===== config.mk =====
export PLATFORM = ihp-sg13g2
export DESIGN_NAME = imm_gen_pipe_flat
export DESIGN_NICKNAME = d
export VERILOG_FILES = /design/src/rtl/imm_gen_if.sv /design/src/rtl/imm_gen_pipe.sv /design/src/flat_wrapper.sv
export SDC_FILE = /design/constraint.sdc
export NUM_CORES = 1
export LEC_CHECK = 0
export ABC_AREA = 1
export BUFFER_PORTS_ARGS = -buffer_cell sg13g2_buf_4
export CORE_MARGIN = 30
export CORE_UTILIZATION = 35
export DETAILED_ROUTE_END_ITERATION = 12
export PLACE_DENSITY_LB_ADDON = 0.15
export SLEW_MARGIN = 25
export SYNTH_ARGS = -nofsm -noshare
export SYNTH_HDL_FRONTEND = slang
export SYNTH_SLANG_ARGS = --single-unit

===== constraint.sdc =====
create_clock -name clk -period 1.9 [get_ports clk]
set_clock_uncertainty 0.15 [all_clocks]
set_input_delay 0.38 -clock clk [delete_from_list [all_inputs] [get_ports clk]]
set_output_delay 0.38 -clock clk [all_outputs]
set_load 0.1 [all_outputs]

===== src/rtl/imm_gen_if.sv =====
// imm_gen_if: valid/ready instruction-in, immediate-out bundle for imm_gen_pipe
interface imm_gen_if #(parameter int XLEN = 32, parameter int CNT_W = 8);
  logic             in_valid;
  logic             in_ready;
  logic [31:0]      in_instr;
  logic             out_valid;
  logic             out_ready;
  logic [XLEN-1:0]  out_imm;
  logic [2:0]       out_fmt;
  logic             out_illegal;
  logic [CNT_W-1:0] illegal_cnt;
  modport master (
    output in_valid, in_instr, out_ready,
    input  in_ready, out_valid, out_imm, out_fmt, out_illegal, illegal_cnt
  );
  modport slave (
    input  in_valid, in_instr, out_ready,
    output in_ready, out_valid, out_imm, out_fmt, out_illegal, illegal_cnt
  );
endinterface


===== src/rtl/imm_gen_pipe.sv =====
// imm_gen_pipe: registered RISC-V immediate decoder with valid/ready flow control
module imm_gen_pipe #(
  parameter int XLEN  = 32,
  parameter int CNT_W = 8
) (
  input logic       clk,
  input logic       rst,
  imm_gen_if.slave  bus
);
  logic [31:0]      ins;
  logic             accept;
  logic [2:0]       fmt_d, fmt_q;
  logic [XLEN-1:0]  imm_d, imm_q;
  logic             ill_d, ill_q, valid_q;
  logic [CNT_W-1:0] cnt_d, cnt_q;
  assign ins          = bus.in_instr;
  assign bus.in_ready = !valid_q || bus.out_ready;
  assign accept       = bus.in_valid && bus.in_ready;
  always_comb begin
    fmt_d = 3'd7;
    case (ins[6:0])
      7'b0010011, 7'b0000011, 7'b1100111, 7'b1110011, 7'b0001111: fmt_d = 3'd1;
      7'b0100011: fmt_d = 3'd2;
      7'b1100011: fmt_d = 3'd3;
      7'b0110111, 7'b0010111: fmt_d = 3'd4;
      7'b1101111: fmt_d = 3'd5;
      7'b0110011: fmt_d = 3'd0;
      default: fmt_d = 3'd7;
    endcase
  end
  assign ill_d = fmt_d == 3'd7;
  // Signed size casts replicate instr[31] up to XLEN-1 for every format
  always_comb
    imm_d = fmt_d == 3'd1 ? XLEN'($signed(ins[31:20])) :
            fmt_d == 3'd2 ? XLEN'($signed({ins[31:25], ins[11:7]})) :
            fmt_d == 3'd3 ? XLEN'($signed({ins[31], ins[7], ins[30:25], ins[11:8], 1'b0})) :
            fmt_d == 3'd4 ? XLEN'($signed({ins[31:12], 12'b0})) :
            fmt_d == 3'd5 ? XLEN'($signed({ins[31], ins[19:12], ins[20], ins[30:21], 1'b0})) :
            '0;
  assign cnt_d = (accept && ill_d && !(&cnt_q)) ? cnt_q + 1'b1 : cnt_q;
  always_ff @(posedge clk or posedge rst) begin
    if (rst) begin
      valid_q <= 1'b0;
      imm_q   <= '0;
      fmt_q   <= '0;
      ill_q   <= 1'b0;
      cnt_q   <= '0;
    end else begin
      if (accept) begin
        valid_q <= 1'b1;
        imm_q   <= imm_d;
        fmt_q   <= fmt_d;
        ill_q   <= ill_d;
      end else if (bus.out_ready) begin
        valid_q <= 1'b0;
      end
      cnt_q <= cnt_d;
    end
  end
  assign bus.out_valid   = valid_q;
  assign bus.out_imm     = imm_q;
  assign bus.out_fmt     = fmt_q;
  assign bus.out_illegal = ill_q;
  assign bus.illegal_cnt = cnt_q;
endmodule


===== src/flat_wrapper.sv =====
// flat-port wrapper written by rule: the top's interface ports become plain ports
module imm_gen_pipe_flat 
#(
  parameter int XLEN  = 32,
  parameter int CNT_W = 8
)
  (clk, rst, bus_in_valid, bus_in_instr, bus_out_ready, bus_in_ready, bus_out_valid, bus_out_imm, bus_out_fmt, bus_out_illegal, bus_illegal_cnt);
  imm_gen_if #(.XLEN(XLEN), .CNT_W(CNT_W)) bus_i ();
  input logic clk;
  input logic rst;
  input wire logic [$bits(bus_i.in_valid)-1:0] bus_in_valid;
  input wire logic [$bits(bus_i.in_instr)-1:0] bus_in_instr;
  input wire logic [$bits(bus_i.out_ready)-1:0] bus_out_ready;
  output wire logic [$bits(bus_i.in_ready)-1:0] bus_in_ready;
  output wire logic [$bits(bus_i.out_valid)-1:0] bus_out_valid;
  output wire logic [$bits(bus_i.out_imm)-1:0] bus_out_imm;
  output wire logic [$bits(bus_i.out_fmt)-1:0] bus_out_fmt;
  output wire logic [$bits(bus_i.out_illegal)-1:0] bus_out_illegal;
  output wire logic [$bits(bus_i.illegal_cnt)-1:0] bus_illegal_cnt;
  assign bus_i.in_valid = bus_in_valid;
  assign bus_i.in_instr = bus_in_instr;
  assign bus_i.out_ready = bus_out_ready;
  assign bus_in_ready = bus_i.in_ready;
  assign bus_out_valid = bus_i.out_valid;
  assign bus_out_imm = bus_i.out_imm;
  assign bus_out_fmt = bus_i.out_fmt;
  assign bus_out_illegal = bus_i.out_illegal;
  assign bus_illegal_cnt = bus_i.illegal_cnt;
  imm_gen_pipe #(.XLEN(XLEN), .CNT_W(CNT_W)) u_core (.clk(clk), .rst(rst), .bus(bus_i));
endmodule

Word-level counts from Yosys, hierarchy flattened
Cells that the tools add are included.
{ "classes": {"n_div": 0, "add_sub_neg": 1, "n_reduce_logical": 10, "order_cmp": 0, "bitwise_logic": 0, "multipliers": 0, "n_eq_ne": 17, "n_mux": 8, "n_shift": 0} }
{ "ops": {"columns": ["operator", "count"], "rows": [
  ["$mux 32", 5],
  ["$eq 7x7->1 const B", 4],
  ["$eq 7x6->1 const B", 3],
  ["$pmux 3 s6", 1],
  ["$eq 7x5->1 const B", 2],
  ["$eq 3x3->1 const B", 3],
  ["$add 8x1->8 const B", 1],
  ["$reduce_and 8->1", 1],
  ["$eq 7x2->1 const B", 1],
  ["$eq 7x4->1 const B", 1],
  ["$eq 3x2->1 const B", 2],
  ["$reduce_or 5->1", 1],
  ["$eq 3x1->1 const B", 1],
  ["$logic_and 1x1->1", 3],
  ["$logic_not 1->1", 2],
  ["$mux 1", 2],
  ["$reduce_bool 2->1", 1],
  ["$reduce_or 2->1", 1],
  ["$logic_or 1x1->1", 1]
]} }
{ "totals": {"ram_bits": 0, "n_memories": 0, "ff_bits": 45, "latchBits": 0, "output_inout_bits": 46, "romBits": 0} }

Depth between registers and ports, before layout
Gate-level depths: netlist (run 1).
{ "depth": {"ltp_word": 9, "ltp_mapped": 10, "ltp_nobuf": 10} }

Worst setup path before layout (run 1)
No wires, ideal clock.
{ "synth_timing": {"path_kind": "register -> register", "start": "register u_core.valid_q (netlist: u_core.bus.out_valid)", "end": "register u_core.imm_q[12] (netlist: u_core.bus.out_imm[12])", "stages_incl_launch_ff": 6, "setup_slack_ns": -0.160, "arrival_ns": 1.773, "path_buffers": 2, "setup_ns": 0.137, "cell_sequence": "dfrbpq_1 nand2b_1 nand2_1 buf_1 buf_1 a22oi_1"} }
{ "synth_between": {"elab_chain_cells": 3} }
{ "synth_lines": {"columns": ["element", "line_no", "text"], "rows": [
  ["start: declaration", "imm_gen_pipe.sv:14", "logic ill_d, ill_q, valid_q;"],
  ["start signal: assignment", "imm_gen_pipe.sv:43", "valid_q <= 1'b0;"],
  ["start signal: assignment", "imm_gen_pipe.sv:50", "valid_q <= 1'b1;"],
  ["start signal: assignment", "imm_gen_pipe.sv:55", "valid_q <= 1'b0;"],
  ["$logic_not 1->1", "imm_gen_pipe.sv:17", "assign bus.in_ready = !valid_q || bus.out_ready;"],
  ["$logic_or 1x1->1", "imm_gen_pipe.sv:17", null],
  ["net bus_in_ready", "flat_wrapper.sv:14", "output wire logic [$bits(bus_i.in_ready)-1:0] bus_in_ready;"],
  ["$logic_and 1x1->1", "imm_gen_pipe.sv:18", "assign accept = bus.in_valid && bus.in_ready;"],
  ["end signal: assignment", "imm_gen_pipe.sv:51", "imm_q <= imm_d;"],
  ["end: declaration", "imm_gen_pipe.sv:13", "logic [XLEN-1:0] imm_d, imm_q;"]
]} }
The timed path passes the listed nets, and every way through them passes these cells.
A chain may end at the register's enable or synchronous reset.

Final worst setup path (run 1)
{ "layout_timing": {"start": "input bus_in_instr[3]", "end": "register u_core.cnt_q[0] (netlist: u_core.bus.illegal_cnt[0])"} }
{ "layout_between": {"elab_chain_cells": 6, "elab_cells_between_ends": 17, "cone_classes": "eq/ne (12); mux (1); reduce/logical (4)"} }
{ "layout_lines": {"columns": ["element", "line_no", "text"], "rows": [
  ["start: declaration", "flat_wrapper.sv:12", "input wire logic [$bits(bus_i.in_instr)-1:0] bus_in_instr;"],
  ["$eq 7x5->1 (tied with other cells)", "imm_gen_pipe.sv:21", "case (ins[6:0])"],
  ["$reduce_or 5->1 / $reduce_or 2->1 (equally long branches)", "imm_gen_pipe.sv:21", null],
  ["$pmux 3 s6 *", "imm_gen_pipe.sv:21", null],
  ["$eq 3x3->1 *", "imm_gen_pipe.sv:31", "assign ill_d = fmt_d == 3'd7;"],
  ["$logic_and 1x1->1 * (2 in series)", "imm_gen_pipe.sv:40", "assign cnt_d = (accept && ill_d && !(&cnt_q)) ? cnt_q + 1'b1 : cnt_q;"],
  ["end signal: assignment", "imm_gen_pipe.sv:57", "cnt_q <= cnt_d;"],
  ["end: declaration", "imm_gen_pipe.sv:15", "logic [CNT_W-1:0] cnt_d, cnt_q;"]
]} }
Mark *: on every way between the ends. The rest lies on a longest branch, timed or not.

==> results of run 1 <==
## flip-flops by register name, indices dropped and copies added (netlist names)
register	count
u_core.bus.out_imm	32
u_core.bus.out_illegal	1
u_core.bus.illegal_cnt	8
u_core.bus.out_fmt	3
u_core.bus.out_valid	1
## cell usage after synthesis
cell and instances:
a21oi_2 1, xor2_1 3, nand2_1 61, nand3_1 12
inv_2 3, a21oi_1 14, nor2b_1 4, xnor2_1 3
nor2_1 7, a22oi_1 26, o21ai_1 9, nand2b_1 7
nor2_2 1, nor2b_2 2, nor3_2 3, nor3_1 5
buf_1 7, dfrbpq_1 45, nand2_2 3, nand4_1 1
inv_1 38
## routing by layer
metal / up-vias / GRT usage, % / share of wire, %
Metal3: 33 / 8.01 / 46
Metal5: - / 0 / 0
Metal2: 869 / 12.1 / 53
Metal1: 1094 / - / -
Metal4: 0 / 0 / 1.7
## kinds of logic after synthesis
group / share of synthesized area [%]
xor+xnor: 2.20
compound gates: 12.8
flops: 55.8
buf+inv: 7.07
simple gates: 22.2
## power groups by stage
| stage | Sequential (mW) | Combinational, mW | Clock [mW] |
|---|---|---|---|
| floorplan | 1.89 | 0.157 | 0 |
| global placement | 1.49 | 0.813 | 0 |
| detailed placement | 1.49 | 0.818 | 0 |
| CTS | 1.48 | 0.819 | 0.428 |
| global route | 1.49 | 0.852 | 0.463 |
| finish | 1.48 | 0.805 | 0.414 |
## per-stage QoR
| stage | total power, mW | setup slack [ns] | utilization [%] | cell area, sq um | hold WS [ns] |
|---|---|---|---|---|---|
| after floorplan | 2.05 | 0.0599 | - | 3960 | 0.333 |
| after global placement | 2.31 | 0.154 | 47.2 | 5270 | 0.134 |
| after global routing | 2.80 | 0.145 | 48.8 | 5450 | 0.141 |
| final | 2.70 | 0.281 | 48.8 | 5450 | 0.146 |
| after detailed placement | 2.31 | 0.0387 | 47.2 | 5270 | 0.137 |
| after CTS | 2.73 | 0.289 | 48.8 | 5450 | 0.151 |
## critical path: cells and delay by family
kind / cells / cell delay, ns
buf+inv: 3 / 0.14
simple gates: 8 / 1.04
## cell type report
type / instances / area [sq um] / area share [%]
Clock buffer: 13 / 160 / 2.93
Clock inverter: 3 / 16.3 / 0.300
Sequential cell: 45 / 2210 / 40.5
Multi-Input combinational cell: 162 / 1470 / 27.0
Timing Repair Buffer: 107 / 1370 / 25.1
Inverter: 41 / 229 / 4.20
## path summary, 6_finish.rpt
path                                        endpoint  depth (start not counted)
max                        u_core.bus.illegal_cnt[0]                         11
min                           u_core.bus.out_imm[10]                          2
max reg2reg                u_core.bus.illegal_cnt[0]                         10
min reg2reg                   u_core.bus.out_imm[10]                          2
max in group asynchronous     u_core.bus.out_imm[17]                          4
min in group asynchronous      u_core.bus.out_imm[7]                          2
==> impl_metrics.ini, run 1 <==
[status]
status = completed

[hold_path]
hp-start = u_core.bus.out_imm[10]
hp-class = flip-flop to flip-flop

[clock_tree]
clkTransAtPathRegs_ns = 0.04
cts_tree = done
clkLatencyLatePin_ns = 0.23
h-tree-depth = 3
cts_buffers = 9
cts-resized-gates = 0
cts_sinks = 45
cts-root-buf = buf_4
cts_setup_buffers = 0
ctsHoldBuffers = 0
clock_path_buffers = 2

[sta]
setup-violations-final = 0
drv_fanout = 0
rsz0062_at_grt = no
worst_pin_slew_ns = 0.319
finalHoldViolCount = 0
period_share_pct = 85.2
fin_setup_tns_ns = 0
max_slew_margin_pct = 87.3
period_minus_slack_ns = 1.62
slew_violations = 0
fmax_ghz = 0.618

[power_and_ir_drop]
power.switching_mw = 0.837
p_seq_share_pct = 54.8
peakVddDrop_uv = 5120
p_sw_share_pct = 31.0
p_per_area_nw_per_um2 = 495
leakage_nw = 386
p_int_mw = 1.86
combPwrFrac_pct = 29.9
clockPowerShare_pct = 15.4

[routing]
wl_per_cell_microns = 26.7
first_pass_iters = 4
wl_metal4_microns = 168
first_iter_violations = 99
routed_via_density = 5.38
vias = 1996
wl_metal3_mm = 4.52
routedLengthmetal2_mm = 5.21
totalWireLength_mm = 9.90
ant_nets = 0
drc = 0

[critical_path]
timing.rr.start = u_core.bus.illegal_cnt[0]
path_cells = buf_4 -> inv_2 -> nor2b_2 -> nand2_2 -> nor3_2 -> inv_2 -> nand4_1 -> nor2_2 -> nand3_1 -> nand2_1 -> nand2_1
rrSetupSlack_ns = 0.42
path_class = input port to flip-flop
cp-end-kind = flip-flop
worst-path-max-fanout = 7
slowest_delay_ns = 0.30
crit_slowest_cell = nand4_1
worstSetupStartpoint = bus_in_instr[3]
crit_path_start_kind = input port
required_ns = 1.86
arrival_ns = 1.58

[floorplanning]
dieArea_sq_um = 27600
pin_count = 82
initial_utilization_pct = 35.4
n_tap_cell = 0
coreArea_sq_um = 11200
rows = 28
die_w_microns = 166
die_h_microns = 166

[synthesis]
yosysTopAreaCell = dfrbpq_1
yosysWarnings = 1
synth_top_area_share_pct = 55.8
ys_top_cells_by_area = dfrbpq_1 (56%), nand2_1 (11%), a22oi_1 (7.1%)
netlist_instances = 255
yosysSeqAreaShare_pct = 55.8
syn_area_sq_um = 3950
ys_seq_elements = 45
synth_cell_types = 21
synth_fp_nets = 291
syn_area_per_cell_sq_um = 15.5

[cells_and_area]
num_antenna_cells = 0
drive_gt1_share_pct = 28.6
fillCellCount = 703
area_delta_synth_final_pct = 37.8
fin_cells = 371
layout_common_cells = buf_4 (90), nand2_1 (61), dfrbpq_1 (44)
final_common_cell = buf_4
final_nets = 402

[placed_design]
io_buffers = 81
gp_congestion = 0.521
dp_hpwl_mm = 8.17
dp.cells = 355

[global_route]
grt_pass1_wl_mm = 15.1
grt_pass1_vias = 2191
grt_max_degree = 9
grt_overflow = 0
antenna_found_initial = 0
grt_usage_pct = 4.91

[flow_run]
drv_cap = 0
Power figures use the tool's default switching activity.
==> run 2, diff against run 1 <==
==> constraint.sdc (replaced) <==
create_clock -name clk -period 1.9 [get_ports clk]
set_clock_uncertainty 0.15 [all_clocks]
set_input_delay 0.095 -clock clk [delete_from_list [all_inputs] [get_ports clk]]
set_output_delay 0.095 -clock clk [all_outputs]
set_load 0.1 [all_outputs]
==> run 2 against run 1 <==
Compared with the run above:
- design area is 6.8% higher
- wire length is 1.4% higher
- register-to-register slack worse by 0.29 ns
- largest power group unchanged
- highest routed layer unchanged
==> impl_metrics.ini, run 2 (same netlist as run 1, synthesis figures left out) <==
[sta]
period_minus_slack_ns = 1.77
finalWorstSetupSlack_ns = 0.127
fin_setup_tns_ns = 0
max_slew_margin_pct = 87.7
finalHoldViolCount = 0
worst_pin_slew_ns = 0.308
drv_fanout = 0
period_share_pct = 93.3
rsz0062_at_grt = no
setup-violations-final = 0
fmax_ghz = 0.564
slew_violations = 0

[status]
status = completed

[critical_path]
cp.depth = 8
path_class = flip-flop to flip-flop
worstSetupStartpoint = u_core.bus.out_valid
timing.rr.start = u_core.bus.out_valid
cp-end-kind = flip-flop
r2r-end = u_core.bus.out_imm[3]
path_cells = nand2b_1 -> nand2_1 -> buf_2 -> buf_1 -> buf_1 -> a21oi_1 -> a22oi_1 -> dlygate4sd3_1
crit_slowest_cell = dlygate4sd3_1
path_delay_family = buffers and inverters
critPathCapture = u_core.bus.out_imm[3]
required_ns = 1.86
worst-path-buf-inv = 4
slowest_delay_ns = 0.38
reg2reg_depth = 8
crit_top_cell = buf_1
rrSetupSlack_ns = 0.13
worst-path-max-fanout = 8
arrival_ns = 1.73
crit_path_start_kind = flip-flop

[global_route]
grtUsagemetal3_pct = 8.18
grt_usage_pct = 4.95
grt_busiest_layer = Metal2
antenna_found_initial = 0
grt_pass1_wl_mm = 15.3
grt_max_degree = 9
grt_overflow = 0
use_metal2_pct = 12.0
use_metal4_pct = 0
grt_pass1_vias = 2225

[floorplanning]
die_w_microns = 166
initial_utilization_pct = 35.4
rows = 28
die_h_microns = 166
coreArea_sq_um = 11200
pin_count = 82
dieArea_sq_um = 27600
n_tap_cell = 0

[clock_tree]
cts_sinks = 45
cts_tree = done
clkLatencyLatePin_ns = 0.23
cts_setup_buffers = 0
clkTransAtPathRegs_ns = 0.05
h-tree-depth = 3
clock_path_buffers = 2
cts_buffers = 9
cts-root-buf = buf_4

[routing]
first_pass_iters = 4
drc = 0
ant_nets = 0
totalWireLength_mm = 10.0
wl_per_cell_microns = 25.7
vias = 2078
first_iter_violations = 62
routed_via_density = 5.33

[cells_and_area]
area_delta_synth_final_pct = 47.2
num_antenna_cells = 0
final_area_sq_um = 5820
seq_area_sq_um = 2210
fillCellCount = 660
multi_input_area_sq_um = 1470
fin_util_pct = 52.1
drive_gt1_share_pct = 27.4
largest_reg_flops = 32
layout_common_cells = buf_4 (91), nand2_1 (61), dfrbpq_1 (44)
final_common_cell = buf_4
final_nets = 421
fin_cells = 390

[hold_path]
hp-class = input port to flip-flop
hp-start = bus_in_instr[4]

[flow_run]
drv_cap = 0

[power_and_ir_drop]
p_per_area_nw_per_um2 = 470
leakage_nw = 376
peakVddDrop_uv = 9290

[placed_design]
place_area_sq_um = 5230
gp_congestion = 0.520
dpl_worst_slack_ns = 0.359
dp.cells = 349
dp_hpwl_mm = 8.05
io_buffers = 81
run 2: layout make-up:
class                      count  area share (%)
sequential                    45            37.9
timing repair buffer         126            29.9
multi-input combinational    162            25.2
inverter                      41            3.93
clock buffer                  13            2.74
clock inverter                 3           0.281
run 2: what timing repair did:
item,in CTS,in global routing
endpoints found under the setup margin,0,4
hold buffers,25,0
resized for setup,0,1
hold endpoints to repair,29,0
run 2: layer usage:
layer | part of all wire (%) | routed length (microns) | vias up
Metal5 | 0 | 0 | -
Metal4 | 0.37 | 37 | 0
Metal3 | 46 | 4640 | 14
Metal2 | 53 | 5370 | 931
Metal1 | - | - | 1133
run 2: stage by stage:
step	hold slack, ns	total power, mW
after global placement	0.120	2.31
after detailed placement	0.126	2.31
after global routing	0.0141	2.85
after CTS	0.0207	2.76
after floorplan	0.0483	2.05
final	0.0348	2.74
run 2: worst reg2reg max path: stages (launching register included):
cell and delay, ns:
dfrbpq_2 0.20, nand2b_1 0.10, nand2_1 0.16, buf_2 0.17, buf_1 0.17, buf_1 0.19, a21oi_1 0.06, a22oi_1 0.09
dlygate4sd3_1 0.38
run 2: worst min path at each step:
stage               depth (start not counted)                      to
global route                                4   u_core.bus.out_fmt[1]
detailed placement                          3   u_core.bus.out_imm[2]
finish                                      4   u_core.bus.out_fmt[1]
floorplan                                   2   u_core.bus.out_imm[1]
CTS                                         4   u_core.bus.out_fmt[1]
global placement                            3  u_core.bus.out_imm[14]
run 2: power by group:
part / internal (mW) / switching [mW]
Combinational: 0.270 / 0.575
Clock: 0.202 / 0.211
Sequential: 1.42 / 0.0581
Total: 1.89 / 0.843
==> run 3, diff against run 2 <==
Settings changed: CTS_BUF_LIST from default to sg13g2_buf_8 sg13g2_buf_16.
==> run 3 against run 2 <==
Compared with the run above:
- wire length increased by 0.59%
- register-to-register slack improved by 0.02 ns
- count of clock-buffer cells in the layout decreased by 4
- first-iteration DRC count increased by 32%
- design area is 1.1% higher
- cell count fell by 0.26%
- sequential cell count is the same
- global-route usage about the same
- sequential power about the same
==> impl_metrics.ini, run 3 (same netlist as run 1, synthesis figures left out) <==
[power_and_ir_drop]
p_per_area_nw_per_um2 = 499
leakage_nw = 375
peakVddDrop_uv = 9290

[floorplanning]
dieArea_sq_um = 27600
die_w_microns = 166
die_h_microns = 166
n_tap_cell = 0
rows = 28
pin_count = 82
coreArea_sq_um = 11200
initial_utilization_pct = 35.4

[clock_tree]
cts_tree = done
cts-root-buf = buf_8
cts_sinks = 45
clkTransAtPathRegs_ns = 0.03
clock_path_buffers = 2
h-tree-depth = 3
clkLatencyLatePin_ns = 0.17
cts_buffers = 9

[routing]
dr.max_layer_used = Metal5
totalWireLength_mm = 10.1
drc = 0
routed_via_density = 5.37
wl_metal3_mm = 4.66
wl_metal4_microns = 32
routedLengthmetal2_mm = 5.40
ant_nets = 0
first_pass_iters = 4
vias = 2087
first_iter_violations = 82
wl_per_cell_microns = 26.0

[status]
status = completed

[global_route]
grt_overflow = 0
antenna_found_initial = 0
grt_pass1_vias = 2243
grt_pass1_wl_mm = 15.3
grt_max_degree = 9
grt_usage_pct = 4.96

[critical_path]
arrival_ns = 1.66
crit_path_start_kind = flip-flop
worst-path-buf-inv = 4
slowest_delay_ns = 0.40
crit_slowest_cell = dlygate4sd3_1
required_ns = 1.80
path_delay_family = buffers and inverters
cp-end-kind = flip-flop
path_class = flip-flop to flip-flop
crit_top_cell = buf_1
path_cells = nand2b_1 -> nand2_2 -> buf_2 -> buf_1 -> buf_1 -> a21oi_1 -> a22oi_1 -> dlygate4sd3_1
worst-path-max-fanout = 8
rrSetupSlack_ns = 0.15

[sta]
slew_violations = 0
setup-violations-final = 0
period_share_pct = 92.4
fin_setup_tns_ns = 0
fmax_ghz = 0.570
drv_fanout = 0
worst_pin_slew_ns = 0.308
finalHoldViolCount = 0
rsz0062_at_grt = no
period_minus_slack_ns = 1.75
max_slew_margin_pct = 87.7

[placed_design]
dp_hpwl_mm = 8.05
io_buffers = 81
gp_congestion = 0.520

[cells_and_area]
area_delta_synth_final_pct = 48.8
fillCellCount = 653
final_nets = 420
num_antenna_cells = 0
final_common_cell = buf_4
layout_common_cells = buf_4 (82), nand2_1 (60), inv_1 (45)
largest_reg_flops = 32
drive_gt1_share_pct = 27.8
fin_util_pct = 52.6

[flow_run]
drv_cap = 0

[hold_path]
hp-class = input port to flip-flop
[run 3: cell types whose count changed in the layout (fill, tap and decap cells not counted), sizes merged]
cell	before	now
buf	114	110
inv	44	48
dlygate4sd3	25	24
[run 3: layer usage]
layer | up-vias | track usage [%]
Metal5 | - | 0
Metal4 | 2 | 0
Metal3 | 16 | 8.24
Metal2 | 938 | 12.0
Metal1 | 1131 | -
[run 3: path summary, 6_finish.rpt]
kind                       cells after the start                   from                endpoint
hold reg to reg                                2  u_core.bus.out_imm[8]   u_core.bus.out_imm[8]
hold / removal                                 3          bus_out_ready    u_core.bus.out_valid
min in group asynchronous                      2                    rst  u_core.bus.out_illegal
setup reg to reg                               8   u_core.bus.out_valid   u_core.bus.out_imm[2]
max in group asynchronous                      4                    rst  u_core.bus.out_imm[17]
setup / recovery                               8   u_core.bus.out_valid   u_core.bus.out_imm[2]
[run 3: power breakdown]
group | internal, mW | switching, mW
clock network | 0.359 | 0.248
logic | 0.268 | 0.576
registers | 1.43 | 0.0579
[run 3: metrics by stage]
| step | instance area (sq um) | hold slack, ns | total power, mW | worst slack, ns | cells |
|---|---|---|---|---|---|
| 6_report | 5880 | 0.0369 | 2.94 | 0.145 | 389 |
| 5_1_grt | 5880 | 0.0414 | 3.04 | 0.0621 | 389 |
| 4_1_cts | 5880 | 0.0183 | 2.96 | 0.0553 | 389 |
| 3_5_place_dp | 5230 | 0.126 | 2.31 | 0.359 | 349 |
| 3_3_place_gp | 5230 | 0.120 | 2.31 | 0.362 | 349 |
| 2_1_floorplan | 3960 | 0.0483 | 2.05 | 0.0599 | 255 |
[run 3: what timing repair did]
action / in CTS / in global routing
setup buffers: 0 / 0
hold endpoints to repair: 24 / 0
gates resized for setup: 0 / 2
setup endpoints to repair: 0 / 4
hold buffers: 24 / 0
[run 3: final cells by class]
| type | count | area [sq um] | area share [%] |
|---|---|---|---|
| flip-flops and latches | 45 | 2210 | 37.5 |
| repair buffers | 125 | 1720 | 29.3 |
| multi-input cells | 162 | 1470 | 25.0 |
| inverters | 41 | 229 | 3.89 |
| clock buffers | 9 | 212 | 3.61 |
| clock inverters | 7 | 38.1 | 0.648 |
[run 3: worst reg2reg max path: cells and delay by family, from the launching register on]
family	cells	stage delay (ns)
AO/OA/AOI/OAI	2	0.17
buffers and inverters	4	0.91
AND/OR/NAND/NOR	2	0.22
flip-flops	1	0.19
